<file path="config.mk">
export PLATFORM = asap7
export DESIGN_NAME = tile_addr_gen
export DESIGN_NICKNAME = d
export VERILOG_FILES = /design/src/rtl/tile_addr_gen.sv
export SDC_FILE = /design/constraint.sdc
export NUM_CORES = 1
export LEC_CHECK = 0
export ABC_CLOCK_PERIOD_IN_PS = 340
export BUFFER_PORTS_ARGS = -buffer_cell BUFx2_ASAP7_75t_R
export CAP_MARGIN = 40
export CORE_MARGIN = 1
export CORE_UTILIZATION = 55
export CORNER = BC
export CTS_CLUSTER_SIZE = 24
export DETAILED_ROUTE_END_ITERATION = 6
export PLACE_DENSITY = 0.78
export SLEW_MARGIN = 20
export SYNTH_ARGS = -nofsm -noshare
export SYNTH_HDL_FRONTEND = slang
export SYNTH_SLANG_ARGS = --single-unit
</file>
<file path="constraint.sdc">
# times in ps, capacitances in fF
create_clock -name clk -period 340 [get_ports clk]
set_clock_uncertainty 10 [all_clocks]
set_input_delay 102 -clock clk [delete_from_list [all_inputs] [get_ports clk]]
set_output_delay 102 -clock clk [all_outputs]
set_load 0.5 [all_outputs]
</file>
<file path="src/rtl/tile_addr_gen.sv">
// rtl/tile_addr_gen.sv - Scrolled raster to 20x20 tile ROM address and level-map row/column generator
module tile_addr_gen #(
  parameter int TILE     = 20,
  parameter int MAP_COLS = 128,
  parameter int COL_W    = 7,
  parameter int SCROLL_W = 12
) (
  input  logic                clk,
  input  logic                reset_n,
  input  logic                frame_start,
  input  logic [SCROLL_W-1:0] scroll_x,
  input  logic                line_start,
  input  logic                pix_en,
  output logic [8:0]          read_address,
  output logic [COL_W-1:0]    tile_col,
  output logic [4:0]          tile_row,
  output logic                addr_valid,
  output logic                busy
);

  localparam int PX_W = $clog2(TILE);

  typedef enum logic [1:0] {IDLE, DIV, READY} state_t;

  state_t state, state_nxt;

  logic [SCROLL_W-1:0] rem;
  logic [COL_W-1:0]    quot;
  logic [PX_W-1:0]     scroll_px;
  logic [COL_W-1:0]    scroll_tile;

  logic [PX_W-1:0]     px;
  logic [4:0]          py;
  logic [COL_W-1:0]    col;
  logic [4:0]          row;
  logic [8:0]          row_base;
  logic                first_line;

  logic                rem_ge_tile;
  logic [PX_W-1:0]     cur_px;
  logic [COL_W-1:0]    cur_col;
  logic [4:0]          cur_py;
  logic [4:0]          cur_row;
  logic [8:0]          cur_row_base;

  assign rem_ge_tile = (rem >= SCROLL_W'(TILE));

  // State register for the per-frame scroll decomposition
  always_ff @(posedge clk or negedge reset_n) begin
    if (!reset_n) state <= IDLE;
    else          state <= state_nxt;
  end

  // Next state: frame_start always (re)starts division; DIV ends when remainder drops below TILE
  always_comb begin
    state_nxt = state;
    if (frame_start)                     state_nxt = DIV;
    else if (state == DIV && !rem_ge_tile) state_nxt = READY;
  end

  // FSM outputs
  always_comb begin
    busy = (state == DIV);
  end

  // Line-start view of the counters, so a pixel arriving with line_start uses the fresh values
  always_comb begin
    cur_px       = px;
    cur_col      = col;
    cur_py       = py;
    cur_row      = row;
    cur_row_base = row_base;
    if (line_start) begin
      cur_px  = scroll_px;
      cur_col = scroll_tile;
      if (!first_line) begin
        if (py == 5'(TILE - 1)) begin
          cur_py       = '0;
          cur_row_base = '0;
          cur_row      = (row == 5'd31) ? row : row + 5'd1;
        end else begin
          cur_py       = py + 5'd1;
          cur_row_base = row_base + 9'(TILE);
        end
      end
    end
  end

  // Scroll decomposition, raster counters and registered ROM address outputs
  always_ff @(posedge clk or negedge reset_n) begin
    if (!reset_n) begin
      rem          <= '0;
      quot         <= '0;
      scroll_px    <= '0;
      scroll_tile  <= '0;
      px           <= '0;
      py           <= '0;
      col          <= '0;
      row          <= '0;
      row_base     <= '0;
      first_line   <= 1'b1;
      read_address <= '0;
      tile_col     <= '0;
      tile_row     <= '0;
      addr_valid   <= 1'b0;
    end else begin
      addr_valid <= 1'b0;
      if (frame_start) begin
        rem        <= scroll_x;
        quot       <= '0;
        first_line <= 1'b1;
        py         <= '0;
        row        <= '0;
        row_base   <= '0;
      end else if (state == DIV) begin
        // Quotient is kept modulo MAP_COLS as it counts, so no final modulo is needed
        if (rem_ge_tile) begin
          rem  <= rem - SCROLL_W'(TILE);
          quot <= (quot == COL_W'(MAP_COLS - 1)) ? '0 : quot + 1'b1;
        end else begin
          scroll_px   <= rem[PX_W-1:0];
          scroll_tile <= quot;
        end
      end else begin
        if (line_start) begin
          first_line <= 1'b0;
          py         <= cur_py;
          row        <= cur_row;
          row_base   <= cur_row_base;
          px         <= cur_px;
          col        <= cur_col;
        end
        if (pix_en) begin
          read_address <= cur_row_base + 9'(cur_px);
          tile_col     <= cur_col;
          tile_row     <= cur_row;
          addr_valid   <= 1'b1;
          if (cur_px == PX_W'(TILE - 1)) begin
            px  <= '0;
            col <= (cur_col == COL_W'(MAP_COLS - 1)) ? '0 : cur_col + 1'b1;
          end else begin
            px  <= cur_px + 1'b1;
          end
        end
      end
    end
  end

endmodule

</file>
# --- Word-level counts from Yosys, hierarchy flattened ---
# Index checks and enable logic that the tools add are counted.
word_totals:
  wordCells: 91
  input_bits: 17
  ff_bits: 87
classes:
  magnitude_cmp: 1
  bitwise_logic: 3
  n_addsub: 8
  reduce_logical: 14
  n_eq_ne: 8
  mux: 42
ops:
  columns: ["operator", "n"]
  rows:
  - ["two-way mux 5 bit", 16]
  - ["two-way mux 7 bit", 9]
  - ["two-way mux 9 bit", 6]
  - ["two-way mux 12 bit", 3]
  - ["adder 5 x 1 -> 5 bit (second input constant)", 3]
  - ["equality test 5 bit (second input constant)", 3]
  - ["adder 7 x 1 -> 7 bit (second input constant)", 2]
  - ["equality test 7 bit (second input constant)", 2]
  - ["greater-or-equal comparator 12 x 5 -> 1 bit (second input constant)", 1]
  - ["AND reduction 3 bit", 4]
  - ["subtractor 12 x 5 -> 12 bit (second input constant)", 1]
  - ["nonzero test 2 bit", 5]
  - ["adder 9 x 5 -> 9 bit", 1]
  - ["adder 9 x 5 -> 9 bit (second input constant)", 1]
  - ["two-way mux 1 bit", 6]
  - ["AND reduction 2 bit", 3]
  - ["two-way mux 2 bit", 2]
  - ["!= test 2 bit (second input constant)", 2]
  - ["NOT 1 bit", 3]
  - ["equality test 2 x 1 -> 1 bit (second input constant)", 1]
  - ["logical AND 1 bit", 1]
  - ["logical NOT 1 bit", 1]

# --- Logic depth before layout (Yosys ltp) ---
depth:
  word_depth: 8
  mapped_depth: 14

# --- Worst setup path before layout ---
# No wires, ideal clock.
synth_path:
  path_kind: "input -> register"
  startpoint: "input line_start"
  endpoint: "register read_address[5]"
  slack_ps: -22.5
  cell_stages: 13
  arrival_ps: 337.7
  required_time_ps: 315.2
  path_cell_list: "BUFx6f -> AND2x2 -> AND5x1 -> NOR2x1 -> AND2x2 -> FAx1 -> INVx1 -> FAx1 -> INVx1 -> MAJx2 -> MAJx2 -> XNOR2x2 -> AO21x1"
synth_between:
  elab_chain_cells: 2
  elab_cells_between_ends: 3
synth_lines:
  columns: ["item", "line_no", "text"]
  rows:
  - ["start, declared", "12", "input logic line_start,"]
  - ["two-way mux 9 bit / two-way mux 5 bit (equally long branches)", "73", "if (line_start) begin"]
  - ["adder 9 x 5 -> 9 bit *", "134", "read_address <= cur_row_base + 9'(cur_px);"]
  - ["end signal, assigned", "134", null]
  - ["end, declared", "14", "output logic [8:0] read_address,"]
# Mark *: on every way between the ends. The rest lies on a longest branch, timed or not.
# A chain may end at the register's enable or synchronous reset.

# --- Worst setup path after layout ---
# Same ends and word-level chain as after synthesis.

==> run metrics <==
outcome=complete, no violations; Post-DRT Antenna Nets=0; Yosys top cell by area=DFFASRHQNx1; synthesized area=73.88 sq um; Worst EP arrival=329 ps; Tcrit/Tclk final=89.66%; Num CTS Buffers=9; I/O pin total=40; post-synthesis register bit count=87; Max clock buf depth=2; Tmin final=304.9 ps; CP Capture Type=flop; drt first pass iters=3; Fin. Hold Viols=0; Post-synth ARST share=100.0%; Leak=46.92 nW; Rows=42; Die X=13.59 um; residual DRC count=0; CTS sink count=87; largest net degree at the start of global routing=58; Fmax=3280 MHz; global-route wire length before repair=2.059 mm; Total GRT Usage=8.685%; hold_buf cts=0; RSZ-0062 raised after global routing=false; GRT Residual Overflow=0; setup ws final=35.15 ps; WP data required=364 ps; fin area=85.79 sq um; Post-Place Cell Area=84.00 sq um; CTS tree=built; gr busiest metal=M2; top post-synthesis cells by area=DFFASRHQNx1 (45%), AND2x2 (6.3%), AO21x1 (5.1%); clk root buf=BUFx4; commonest cells in the netlist=DFFASRHQNx1 (87), AND2x2 (53), INVx1 (47); Core Box Area=131.0 sq um; IO Port Bufs=39; Clock transition at path regs=20 ps; Syn-to-layout area delta=16.12%; CP startpoint kind=input pin; CTS HTree Levels=3; Worst IR Drop VDD=6.353 mV; Starting DRT DRC Count=86; Slew headroom=67.79%; die area=184.7 sq um; ratio of cells with drive above 1 in the final layout=36.21%; Worst Tran Pin Value=103.1 ps; via count=4826; # setup viols final=0; post-synthesis cell type count=36; ANT cells=0; max-slew violations=0; Routed wire per std cell=1.641 um; most common cell in the netlist=DFFASRHQNx1; total power draw=0.001327 W; Top FF cell, synth=DFFASRHQNx1; final hold slack=29.19 ps; final wirelength=1.221 mm; Initial Utilization=56.38%; Avg Cell Area, Syn=0.1446 sq um; Setup WS pre-CTS=-14.57 ps; Max-Cap Viols=0; CP Max Fanout=4; Chip Height=13.59 um; detailed placer's ending HPWL=929.6 um; post-CTS resize count=0; Layout Nets=674; number of global-route vias before repair=4579; cell count after synthesis=511; Synth top area share=44.64%; sequential share of the synthesized area=44.64%; Ys Warns=1; Via density=6.487; grt M2 use=19.30%; Skew-Pair Late Insertion Delay=48 ps; Hold Path Class=flop to flop; M4 Use GR=2.483%; GP Congestion=0.5799; M3 Use GR=17.95%; total power density per cell area=15470 mW/mm^2; post-CTS setup buffers=0; WS Path Type=input pin to flop
## critical path, stage by stage
cell     delay (ps)
BUFx2            12
AND2x4           14
AND5x2           34
NOR2x1           12
AND2x2           19
FAx1             19
INVx1            14
FAx1             17
INVx1            12
MAJx2            21
MAJx2            19
XNOR2x2          20
AO21x1           13
## state kept, by name (all words and copies together), names as in the netlist
register / cells
col: 7
scroll_tile: 7
tile_row: 5
scroll_px: 5
addr_valid: 1
row: 5
rem: 12
py: 5
tile_col: 7
row_base: 9
px: 5
read_address: 9
state: 2
first_line: 1
quot: 7
## layout by cell type, fill, tap and decap left out, types with 5 or more instances in the layout
cell         Yosys  layout
NOR2x1          20      20
OR2x2           10      10
OA21x2          30      30
OR4x1            5       5
AO21x1          43      43
INVx1           47      47
BUFx4            0       9
BUFx2           19      39
XNOR2x2         23      23
NAND2x1         41      41
OA211x2         14      14
AND4x1           6       6
OR3x1           21      21
TIEHIx1          1      87
AO21x2           5       5
BUFx3            2      32
XOR2x2           9       9
AND2x2          53      52
OAI21x1          7       7
AND3x1          20      20
AOI21x1         18      18
DFFASRHQNx1     87      87
## layer usage
layer | wire (um) | share of wire [%]
M7 | 0 | 0
M6 | 0 | 0
M5 | 30 | 2.5
M4 | 111 | 9.1
M3 | 616 | 50
M2 | 463 | 38
## final timing paths
kind | start | to | slack, ps | cells after the start
worst max-delay path | line_start | read_address[5] | 35 | 13
worst min-delay path | read_address[6] | read_address[6] | 29 | 1
worst max register to register | py[4] | read_address[5] | 43 | 12
worst min register to register | read_address[6] | read_address[6] | 29 | 1
max in group asynchronous | reset_n | rem[0] | 201 | 2
min in group asynchronous | reset_n | addr_valid | 47 | 1
## metrics by stage
stage                     utilization (%)  TNS [ps]  std cells
after floorplan                         -    -11.48        597
after global placement              64.10    -10.13        728
after detailed placement            64.10    -14.57        728
after CTS                           65.47         0        744
after global routing                65.47         0        744
final                               65.47         0        744
## cells by family (layout without fill, tap and decap cells)
logic type                 Yosys count  count (layout)  synth area share, %
xor gates and xnor gates            36              36                7.894
and+or+nand+nor                    187             187                23.25
other                                1              87              0.05921
buffers and inverters               73             136                5.763
DFF                                 87              87                44.64
AOI/OAI and AO/OA                  123             123                17.49
adders and majority gates            4               4               0.9078
## power breakdown
part | leakage, nW | total (W) | switching, W | internal [W]
Clock | 1.42 | 0.000246 | 0.000140 | 0.000107
Combinational | 35.6 | 0.000534 | 0.000222 | 0.000312
Sequential | 9.86 | 0.000547 | 0.0000745 | 0.000472
Total | 46.9 | 0.00133 | 0.000436 | 0.000891
## layout make-up
type,count,area [sq um]
clock buffer,11,1.327
tie,87,3.805
clock inverter,5,0.4666
sequential,87,32.98
tap,84,2.449
inverter,48,2.143
timing repair buffer,72,5.788
multi-input combinational,350,36.83
fill,688,45.26
Power figures use the tool's default switching activity.
